<file path="src/rtl/ahb_lite_master.sv">
// AHB-Lite initiator: core req/gnt/rvalid port to pipelined SINGLE/NONSEQ AHB transfers.
// Misaligned requests ride the pipeline as IDLE beats so their error stays in order.
module ahb_lite_master #(
  parameter int AWIDTH = 32,
  parameter int DWIDTH = 32
) (
  input  logic              hclk,
  input  logic              hreset,
  input  logic              req_i,
  input  logic              we_i,
  input  logic [1:0]        size_i,
  input  logic [AWIDTH-1:0] addr_i,
  input  logic [DWIDTH-1:0] wdata_i,
  output logic              gnt_o,
  output logic              rvalid_o,
  output logic [DWIDTH-1:0] rdata_o,
  output logic              err_o,
  output logic [1:0]        htrans_o,
  output logic              hwrite_o,
  output logic [2:0]        hsize_o,
  output logic [2:0]        hburst_o,
  output logic [AWIDTH-1:0] haddr_o,
  output logic [DWIDTH-1:0] hwdata_o,
  input  logic [DWIDTH-1:0] hrdata_i,
  input  logic              hready_i,
  input  logic              hresp_i
);

  logic              aph_valid_q, aph_valid_d;
  logic              aph_bad_q,   aph_bad_d;
  logic [AWIDTH-1:0] aph_addr_q,  aph_addr_d;
  logic              aph_write_q, aph_write_d;
  logic [1:0]        aph_size_q,  aph_size_d;
  logic [DWIDTH-1:0] aph_wdata_q, aph_wdata_d;

  logic              dph_valid_q, dph_valid_d;
  logic              dph_bad_q,   dph_bad_d;
  logic              dph_write_q, dph_write_d;
  logic [DWIDTH-1:0] dph_wdata_q, dph_wdata_d;

  logic              rvalid_q, rvalid_d;
  logic              err_q,    err_d;
  logic [DWIDTH-1:0] rdata_q,  rdata_d;

  logic              req_bad;

  assign gnt_o   = req_i && (!aph_valid_q || hready_i);
  assign req_bad = (size_i == 2'd3) ||
                   ((size_i == 2'd1) && addr_i[0]) ||
                   ((size_i == 2'd2) && (addr_i[1:0] != 2'b00));

  always_comb begin
    aph_valid_d = aph_valid_q;
    aph_bad_d   = aph_bad_q;
    aph_addr_d  = aph_addr_q;
    aph_write_d = aph_write_q;
    aph_size_d  = aph_size_q;
    aph_wdata_d = aph_wdata_q;
    dph_valid_d = dph_valid_q;
    dph_bad_d   = dph_bad_q;
    dph_write_d = dph_write_q;
    dph_wdata_d = dph_wdata_q;
    rvalid_d    = 1'b0;
    err_d       = 1'b0;
    rdata_d     = rdata_q;

    if (hready_i) begin
      dph_valid_d = aph_valid_q;
      dph_bad_d   = aph_bad_q;
      dph_write_d = aph_write_q;
      dph_wdata_d = aph_wdata_q;
      aph_valid_d = 1'b0;
    end

    // gnt implies APH is free or being drained this edge
    if (gnt_o) begin
      aph_valid_d = 1'b1;
      aph_bad_d   = req_bad;
      aph_addr_d  = addr_i;
      aph_write_d = we_i;
      aph_size_d  = size_i;
      aph_wdata_d = wdata_i;
    end

    if (dph_valid_q && hready_i) begin
      rvalid_d = 1'b1;
      err_d    = hresp_i || dph_bad_q;
      if (!dph_write_q) rdata_d = hrdata_i;
    end
  end

  always_ff @(posedge hclk or posedge hreset) begin
    if (hreset) begin
      aph_valid_q <= 1'b0;
      aph_bad_q   <= 1'b0;
      aph_addr_q  <= '0;
      aph_write_q <= 1'b0;
      aph_size_q  <= 2'd0;
      aph_wdata_q <= '0;
      dph_valid_q <= 1'b0;
      dph_bad_q   <= 1'b0;
      dph_write_q <= 1'b0;
      dph_wdata_q <= '0;
      rvalid_q    <= 1'b0;
      err_q       <= 1'b0;
      rdata_q     <= '0;
    end else begin
      aph_valid_q <= aph_valid_d;
      aph_bad_q   <= aph_bad_d;
      aph_addr_q  <= aph_addr_d;
      aph_write_q <= aph_write_d;
      aph_size_q  <= aph_size_d;
      aph_wdata_q <= aph_wdata_d;
      dph_valid_q <= dph_valid_d;
      dph_bad_q   <= dph_bad_d;
      dph_write_q <= dph_write_d;
      dph_wdata_q <= dph_wdata_d;
      rvalid_q    <= rvalid_d;
      err_q       <= err_d;
      rdata_q     <= rdata_d;
    end
  end

  assign htrans_o = (aph_valid_q && !aph_bad_q) ? 2'b10 : 2'b00;
  assign haddr_o  = aph_addr_q;
  assign hwrite_o = aph_write_q;
  assign hsize_o  = {1'b0, aph_size_q};
  assign hburst_o = 3'b000;
  assign hwdata_o = dph_wdata_q;
  assign rvalid_o = rvalid_q;
  assign err_o    = err_q;
  assign rdata_o  = rdata_q;

endmodule

</file>
<file path="config.mk">
export PLATFORM = asap7
export DESIGN_NAME = ahb_lite_master
export DESIGN_NICKNAME = d
export VERILOG_FILES = /design/src/rtl/ahb_lite_master.sv
export SDC_FILE = /design/constraint.sdc
export NUM_CORES = 1
export LEC_CHECK = 0
export BUFFER_PORTS_ARGS = -buffer_cell BUFx2_ASAP7_75t_R
export CAP_MARGIN = 10
export CELL_PAD_IN_SITES_DETAIL_PLACEMENT = 0
export CELL_PAD_IN_SITES_GLOBAL_PLACEMENT = 1
export CORE_ASPECT_RATIO = 0.8
export CORE_MARGIN = 0.75
export CORE_UTILIZATION = 45
export CORNER = WC
export DETAILED_ROUTE_END_ITERATION = 8
export HOLD_SLACK_MARGIN = 15.0
export PLACE_DENSITY_LB_ADDON = 0.12
export SLEW_MARGIN = 20
export SYNTH_ARGS = -nofsm -noshare
export SYNTH_HDL_FRONTEND = slang
export SYNTH_SLANG_ARGS = --single-unit
</file>
<file path="constraint.sdc">
# times in ps, capacitances in fF
create_clock -name hclk -period 1950 [get_ports hclk]
set_clock_uncertainty 10 [all_clocks]
set_input_delay 195 -clock hclk [delete_from_list [all_inputs] [get_ports hclk]]
set_output_delay 195 -clock hclk [all_outputs]
set_load 1 [all_outputs]
</file>
==> Yosys cells after proc, flatten, opt, wreduce, memory -nomap -nowiden <==
Cells that the tools add are included.
{ "classes": {"bitwise_logic": 1, "mux": 5, "n_eq_ne": 3, "add_sub_neg": 0, "n_shift": 0, "multipliers": 0, "n_reduce_logical": 14, "n_lt_le_gt_ge": 0, "n_div": 0} }
{ "ops": {"columns": ["cell", "n"], "rows": [
  ["$logic_and A1 B1 Y1", 5],
  ["$eq A2 B2 Y1 const B", 2],
  ["$logic_or A1 B1 Y1", 4],
  ["$mux W1", 4],
  ["$reduce_bool A2 Y1", 2],
  ["$eq A2 B1 Y1 const B", 1],
  ["$logic_not A1 Y1", 2],
  ["$mux W2", 1],
  ["$reduce_and A2 Y1", 1],
  ["$not A1 Y1", 1]
]} }
{ "totals": {"elab_cells": 36, "ram_bits": 0, "romBits": 0, "inputBits": 104, "ff_bits": 138, "out_inout_bits": 108, "memories": 0, "latch_bits": 0} }

==> Depth between registers and ports, before layout <==
Gate-level depths: netlist (run 1).
{ "depth": {"word_depth": 4, "ltp_mapped": 6, "ltp_nobuf": 4} }

==> Worst setup path before layout (run 1) <==
No wires, ideal clock.
{ "synth_timing": {"path_kind": "input to output", "from": "input hready_i", "to": "output gnt_o", "path_buffers": 3, "cell_stages": 5, "slack_ps": 1402.4, "required_time_ps": 1745.0, "arrival_ps": 342.6, "path_cell_list": "BUFx3 > OAI21x1 > BUFx6f > INVx5 > BUFx12f"} }
{ "synth_between": {"elab_chain_cells": 2} }
{ "synth_lines": {"columns": ["item", "line_no", "source"], "rows": [
  ["start: declaration", "25", "input logic hready_i,"],
  ["$logic_or A1 B1 Y1", "47", "assign gnt_o = req_i && (!aph_valid_q || hready_i);"],
  ["$logic_and A1 B1 Y1", "47", null],
  ["end: declaration", "14", "output logic gnt_o,"]
]} }
Every way passes these cells.

==> Final worst setup path (run 1) <==
Ends and elaborated chain as after synthesis.

==> results of run 1 <==
-- synth_stat cells (2+ instances only) --
library cell    n  area share [%]
AND2x2          2            0.19
AND4x1         32             3.6
AO21x1          3            0.29
AOI21x1        32             4.1
BUFx2          21             1.7
BUFx3           7            0.68
BUFx4f          3            0.39
BUFx6f          9             1.5
DFFASRHQNx1   138              58
INVx1         140             6.8
NAND2x1        67             6.5
OA21x2        103              12
OR2x2          35             3.4
OR3x1           2            0.19
-- report_power, final --
| part | leakage (nW) | total [mW] | switching, mW | internal [mW] |
|---|---|---|---|---|
| combinational | 578 | 0.0440 | 0.0209 | 0.0225 |
| sequential | 371 | 0.0813 | 0.00658 | 0.0743 |
| clock | 104 | 0.0651 | 0.0258 | 0.0392 |
| total | 1050 | 0.190 | 0.0533 | 0.136 |
-- through the flow --
step	setup WS, ps	total power, mW	hold slack (ps)	instance area (um^2)
after global placement	1269	0.126	73.6	110
after CTS	1265	0.191	74.6	116
after detailed placement	1267	0.126	74.4	110
final	1266	0.190	73.5	117
after global routing	1259	0.197	75.4	117
after floorplan	1087	0.111	71.1	96.1
-- cells by family after synthesis --
kind of cell    share of synthesized area (%)
buf+inv                                  11.4
compound gates                           16.3
simple gates                             14.0
flops                                    58.2
other cells                            0.0973
-- critical path: stages --
cell,delay (ps)
BUFx4,90
OAI21x1,71
INVx5,57
BUFx2,49
-- flip-flops by register name, indices dropped and copies added (netlist names) --
signal       flops
aph_size_q       2
err_o            1
aph_bad_q        1
rdata_o         32
aph_valid_q      1
dph_bad_q        1
hwrite_o         1
haddr_o         32
dph_valid_q      1
dph_write_q      1
hwdata_o        32
aph_wdata_q     32
rvalid_o         1
-- worst max-delay path by stage --
stage / cells after the start / slack (ps) / start / end
floorplan: 1 / 1087 / hreset / aph_bad_q
global placement: 4 / 1269 / hready_i / gnt_o
detailed placement: 4 / 1267 / hready_i / gnt_o
CTS: 4 / 1265 / hready_i / gnt_o
global route: 4 / 1259 / hready_i / gnt_o
finish: 4 / 1266 / hready_i / gnt_o
-- metal layers --
metal | vias to the layer above | share of wire (%) | wire length, um | GRT usage [%]
M6 | 0 | 0 | 0 | 0
M3 | 401 | 45 | 814 | 16.6
M7 | - | 0 | 0 | 0
M2 | 3371 | 38 | 694 | 21.4
M5 | 0 | 5.5 | 100 | 3.79
M1 | 2360 | - | - | -
M4 | 128 | 12 | 210 | 4.31
-- layout make-up --
| class | count | area share [%] |
|---|---|---|
| sequential | 138 | 44.8 |
| multi-input combinational | 278 | 23.3 |
| timing repair buffer | 216 | 14.4 |
| inverter | 141 | 5.36 |
| tie | 143 | 5.35 |
| clock buffer | 24 | 3.92 |
| tap | 92 | 2.30 |
| clock inverter | 8 | 0.574 |
==> results.toml, run 1 <==
[yosys]
yosysWarnings = 1
ys_async_sr_fraction_pct = 100
syn_avg_cell_area_um2 = 0.150
synth_cell_type_count = 20
seq_area_frac_synth_pct = 58.2
synth_seq_cells = 138
synthFlopType = "DFFASRHQNx1"
syn_inst = 600
syn_area_um2 = 89.9

[power_and_ir_drop]
vdd_drop_max_v = 0.000617
p_per_area_nw_per_um2 = 1630
cellLeakagePower_nw = 1050

[placement]
dp_hpwl_um = 1290
port_buffers = 206
place_congestion = 0.541
place_inst = 1004

[finish]
layout_common_cells = "209 x BUFx2, 139 x INVx1, 138 x DFFASRHQNx1, 138 x TIEHIx1, 103 x OA21x2"
fin_cells = 1040
fill_cells = 1100
area_growth_pct = 30.0
multi_input_area_um2 = 27.3
drive_gt1_share_pct = 41.1
layout_commonest_cell = "BUFx2"
fin_util_pct = 59.7
register_area_um2 = 52.3
diodes = 0
layout.nets = 1039

[worst_setup_path]
crit_type = "primary input to output pin"
r2r_slack_ps = 1498
cp.arrival_ps = 479
reg2reg_depth = 5
cp.required_ps = 1745
r2r_end = "aph_wdata_q[23]"
path_max_fanout = 66
startpoint_type = "primary input"
reg2reg_from = "aph_valid_q"
cp-end-kind = "output pin"

[sta]
setup_tns_ps = 0
finalHoldViolCount = 0
rsz0062_at_grt = "false"
worst_slew_pin_slew_ps = 229
min_period_ps = 684
finalSetupViolCount = 0
max-slew-margin-rel_pct = 28.3
slew_violations = 0
timing.fmax_ghz = 1.46
fin_crit_sh_pct = 35.1

[clock_network]
ctsLongestPathBuffers = 2
clk_pin_slew_ps = 22
postCtsSetupBuffers = 0
clock_latency_ps = 123
postCtsHoldBufs = 0
cts.sink_count = 138
h-tree-depth = 4
cts_tree = "built"
ctsResizeCount = 0
cts_root_buf = "BUFx4"
cts_made_buffers = 17

[min_path]
hold_class = "flop to flop"
holdPathStages = 1
min_to = "rdata_o[24]"
hp-start = "rdata_o[24]"

[floorplan]
dieArea_um2 = 245
die_w_um = 17.3
io_pins = 212
start_util_pct = 45.9
rows = 46
die_height_um = 14.1
core_area_um2 = 196

[route]
vias = 6260
postRouteAntennaNets = 0
drc = 0
wire_per_inst_um = 1.75
dr.first_iter.drc_count = 107
drtPass1Iterations = 2
drt-total-wl_um = 1820
viasPerCell = 6.02

[global_route]
grt_pass1_vias = 6132
grt_usage_pct = 9.27
grt_max_degree = 101
grt_pass1_wl_um = 2910
gr-total-overflow = 0

[job]
drv_cap = 0

[run_status]
status = "finished clean"
Note: power is estimated with default switching activity, not from simulation.
==> inputs of run 2 (changes only) <==
CORE_UTILIZATION = 37   (was 45)
clock period = 600 ps   (was 1950 ps; I/O delays follow)
==> results.toml, run 2 (synthesized netlist as in run 1, its figures left out) <==
[sta]
rsz0062_at_grt = "false"
slew_violations = 0
finalSetupViolCount = 0
setup_tns_ps = 0
timing.fmax_ghz = 2.13
finalHoldViolCount = 0
max-slew-margin-rel_pct = 21.1
worst_slew_pin_slew_ps = 252
fin_crit_sh_pct = 78.4
min_period_ps = 470

[route]
viasPerCell = 5.67
wire_per_inst_um = 1.56
drc = 0
drt-total-wl_um = 1970
drtPass1Iterations = 4
dr.first_iter.drc_count = 120
wl_m4_um = 198
wl_m2_um = 758
route.m3.wl_um = 923
vias = 7137
postRouteAntennaNets = 0

[placement]
postPlaceCellArea_um2 = 111
port_buffers = 206
place_congestion = 0.552
dp_hpwl_um = 1340

[floorplan]
core_area_um2 = 239
dieArea_um2 = 292
die_w_um = 18.9
io_pins = 212
rows = 51
die_height_um = 15.4
start_util_pct = 37.6

[power_and_ir_drop]
power_mw = 0.625
cellLeakagePower_nw = 1220
p_per_area_nw_per_um2 = 4750
vdd_drop_max_v = 0.00169

[global_route]
grt_pass1_vias = 7222
grt_pass1_wl_um = 3250
grt_max_degree = 81
grt_usage_pct = 8.41
gr-total-overflow = 0

[min_path]
min_to = "rdata_o[8]"
holdPathStages = 5
hp-start = "hrdata_i[8]"
hold_class = "primary input to flop"

[job]
drv_cap = 0

[clock_network]
ctsResizeCount = 0
h-tree-depth = 4
cts.sink_count = 138
cts_root_buf = "BUFx4"
cts_made_buffers = 17
ctsLongestPathBuffers = 2
clock_latency_ps = 123
postCtsSetupBuffers = 0
clk_pin_slew_ps = 24
cts_tree = "built"

[finish]
multi_input_area_um2 = 27.3
area_growth_pct = 46.1
fin_util_pct = 54.9
layout_commonest_cell = "BUFx2"
layout.nets = 1248
drive_gt1_share_pct = 51.7
diodes = 0
fin_area_um2 = 131
layout_common_cells = "420 x BUFx2, 139 x INVx1, 138 x DFFASRHQNx1, 138 x TIEHIx1, 103 x OA21x2"
register_area_um2 = 52.3
fill_cells = 1307

[worst_setup_path]
crit_family = "buffers and inverters"
startpoint_type = "flop"
r2r_end = "aph_wdata_q[18]"
cp_num_buf_inv = 2
crit_slowest_cell = "DFFASRHQNx1"
crit_type = "flop to output pin"
path_max_fanout = 37
cp.required_ps = 530
path_cells = "OAI21x1 -> INVx5 -> BUFx2"
cp.arrival_ps = 400
critPathMaxStageDelay_ps = 107
reg2reg_from = "aph_valid_q"
cp-end-kind = "output pin"
reg2reg_depth = 4
r2r_slack_ps = 169

[run_status]
status = "finished clean"
[run 2: area by class of cell]
cell class,count,share of cell area [%]
tie,143,4.76
clock inverter,11,0.987
timing repair buffer,425,23.9
multi-input combinational,278,20.7
sequential,138,39.8
tap,102,2.26
clock buffer,20,2.83
inverter,141,4.78
[run 2: repair_timing]
item | in CTS | in global routing
endpoints found under the hold margin | 178 | 1
setup endpoints to repair | 0 | 0
hold buffers | 207 | 1
[run 2: how the worst max path moves through the flow]
| stage | start | endpoint | slack [ps] | cells after the start |
|---|---|---|---|---|
| floorplan | hreset | aph_bad_q | 215 | 1 |
| global placement | hready_i | haddr_o[5] | 164 | 5 |
| detailed placement | hready_i | haddr_o[11] | 159 | 5 |
| CTS | aph_valid_q | gnt_o | 125 | 3 |
| global route | aph_valid_q | gnt_o | 107 | 3 |
| finish | aph_valid_q | gnt_o | 130 | 3 |
[run 2: metal layers]
layer | part of all wire (%) | vias up | track usage [%]
M1 | - | 2777 | -
M2 | 39 | 3812 | 18.6
M3 | 47 | 422 | 16.4
M4 | 10 | 126 | 3.48
M5 | 4.4 | 0 | 2.86
M6 | 0 | 0 | 0
M7 | 0 | - | 0
[run 2: where the power goes]
group | leakage (nW) | internal [mW] | switching [mW] | total [mW]
clock | 94.2 | 0.108 | 0.0904 | 0.199
sequential | 371 | 0.242 | 0.0215 | 0.263
combinational | 759 | 0.0887 | 0.0733 | 0.163
[run 2: per-stage QoR]
stage | cells | hold slack (ps) | setup WS [ps]
after floorplan | 741 | 56.6 | 215
after global placement | 1017 | 73.4 | 164
after detailed placement | 1019 | 74.0 | 159
after CTS | 1257 | 15.9 | 125
after global routing | 1258 | 16.0 | 107
final | 1258 | 20.1 | 130
[run 2: worst reg2reg max path: cells and delay by family (launching register included)]
family	cells	stage delay (ps)
flip-flops	1	107
AO/OA/AOI/OAI	2	129
buffers and inverters	2	152
==> inputs of run 3 (changes only) <==
CORE_UTILIZATION = 41   (was 37)
clock period = 480 ps   (was 600 ps; I/O delays follow)
==> results.toml, run 3 (synthesized netlist as in run 1, its figures left out) <==
[global_route]
grt_pass1_wl_um = 3320
gr-total-overflow = 0
grt_pass1_vias = 7402
grt_usage_pct = 9.58
grt_max_degree = 79

[finish]
diodes = 0
area_growth_pct = 49.1
drive_gt1_share_pct = 53.2
fin_util_pct = 62.6
layout.nets = 1284
layout_common_cells = "452 x BUFx2, 139 x INVx1, 138 x DFFASRHQNx1, 138 x TIEHIx1, 103 x OA21x2"
layout_commonest_cell = "BUFx2"

[clock_network]
h-tree-depth = 4
clock_latency_ps = 122
ctsResizeCount = 0
cts_tree = "built"
cts.sink_count = 138
ctsLongestPathBuffers = 2
cts_made_buffers = 17
clk_pin_slew_ps = 22
cts_root_buf = "BUFx4"

[run_status]
status = "finished clean"

[floorplan]
io_pins = 212
die_w_um = 18.1
die_height_um = 14.7
start_util_pct = 42.0
rows = 48
core_area_um2 = 214
dieArea_um2 = 266

[power_and_ir_drop]
p_per_area_nw_per_um2 = 5970
cellLeakagePower_nw = 1270
vdd_drop_max_v = 0.00318

[placement]
port_buffers = 206
place_congestion = 0.554
dp_hpwl_um = 1350

[route]
viasPerCell = 5.76
drt-total-wl_um = 2050
drtPass1Iterations = 4
wire_per_inst_um = 1.59
postRouteAntennaNets = 0
vias = 7424
drc = 0
dr.first_iter.drc_count = 107

[min_path]
hold_class = "primary input to flop"

[sta]
finalHoldViolCount = 0
min_period_ps = 447
setup_tns_ps = 0
fin_crit_sh_pct = 93.2
slew_violations = 0
worst_slew_pin_slew_ps = 217
max-slew-margin-rel_pct = 32.2
rsz0062_at_grt = "false"
timing.fmax_ghz = 2.24
finalSetupViolCount = 0

[worst_setup_path]
cp.required_ps = 422
cp.arrival_ps = 389
crit_family = "flip-flops"
crit_type = "flop to output pin"
cp_num_buf_inv = 2
path_cells = "OAI21x1 -> INVx5 -> BUFx2"
path_max_fanout = 37
cp-end-kind = "output pin"
critPathMaxStageDelay_ps = 109
crit_slowest_cell = "DFFASRHQNx1"
startpoint_type = "flop"

[job]
drv_cap = 0
[run 3: changes by cell type in the layout (fill, tap and decap cells not counted), moves of 2 or more]
cell   change
BUFx2     +32
BUFx8      +2
INVx4      -2
BUFx3      +4
INVx5      +2
[run 3: timing repair]
item	CTS	global route
setup buffers	1	0
hold endpoints to repair	161	16
hold buffers	210	31
endpoints found under the setup margin	1	0
[run 3: power breakdown]
part	internal, mW	switching [mW]
Combinational	0.114	0.0939
Sequential	0.302	0.0271
Clock	0.151	0.112
[run 3: area by class of cell]
type	instances	area, um^2
fill	1160	80.0
multi-input combinational	278	27.3
clock buffer	22	4.20
clock inverter	10	1.01
tie	143	6.25
tap	96	2.80
timing repair buffer	461	34.0
sequential	138	52.3
inverter	141	6.28
[run 3: routing by layer]
metal | GRT usage (%) | vias to the layer above | wire [um]
M7 | 0 | - | 0
M6 | 0 | 0 | 0
M5 | 2.42 | 0 | 76
M4 | 3.96 | 112 | 198
M3 | 19.6 | 420 | 1020
M2 | 20.9 | 4042 | 752
M1 | - | 2850 | -
[run 3: worst paths after layout]
| kind | start | to | slack, ps | depth (start not counted) |
|---|---|---|---|---|
| setup / recovery | aph_valid_q | gnt_o | 33 | 3 |
| hold / removal | size_i[1] | aph_bad_q | 22 | 5 |
| setup reg to reg | aph_valid_q | aph_wdata_q[19] | 49 | 5 |
| hold reg to reg | rdata_o[23] | rdata_o[23] | 73 | 1 |
| max in group asynchronous | hreset | haddr_o[18] | 267 | 6 |
| min in group asynchronous | hreset | hwdata_o[28] | 35 | 5 |
[run 3: tightest hold or removal path: cells and delay by family]
family	cells	cell delay (ps)
simple gates	1	23
buf+inv	2	52
compound gates	2	52
[run 3: per-stage QoR]
stage               setup WS, ps  cell area (um^2)  cells  total power [mW]  hold WS (ps)
floorplan                    107              96.1    741             0.449          44.6
global placement             101               111   1015             0.509          73.3
detailed placement          95.4               111   1015             0.511          74.1
CTS                         33.1               132   1258             0.801         -17.1
global route                13.1               134   1289             0.829          15.1
finish                      32.7               134   1289             0.801          21.7
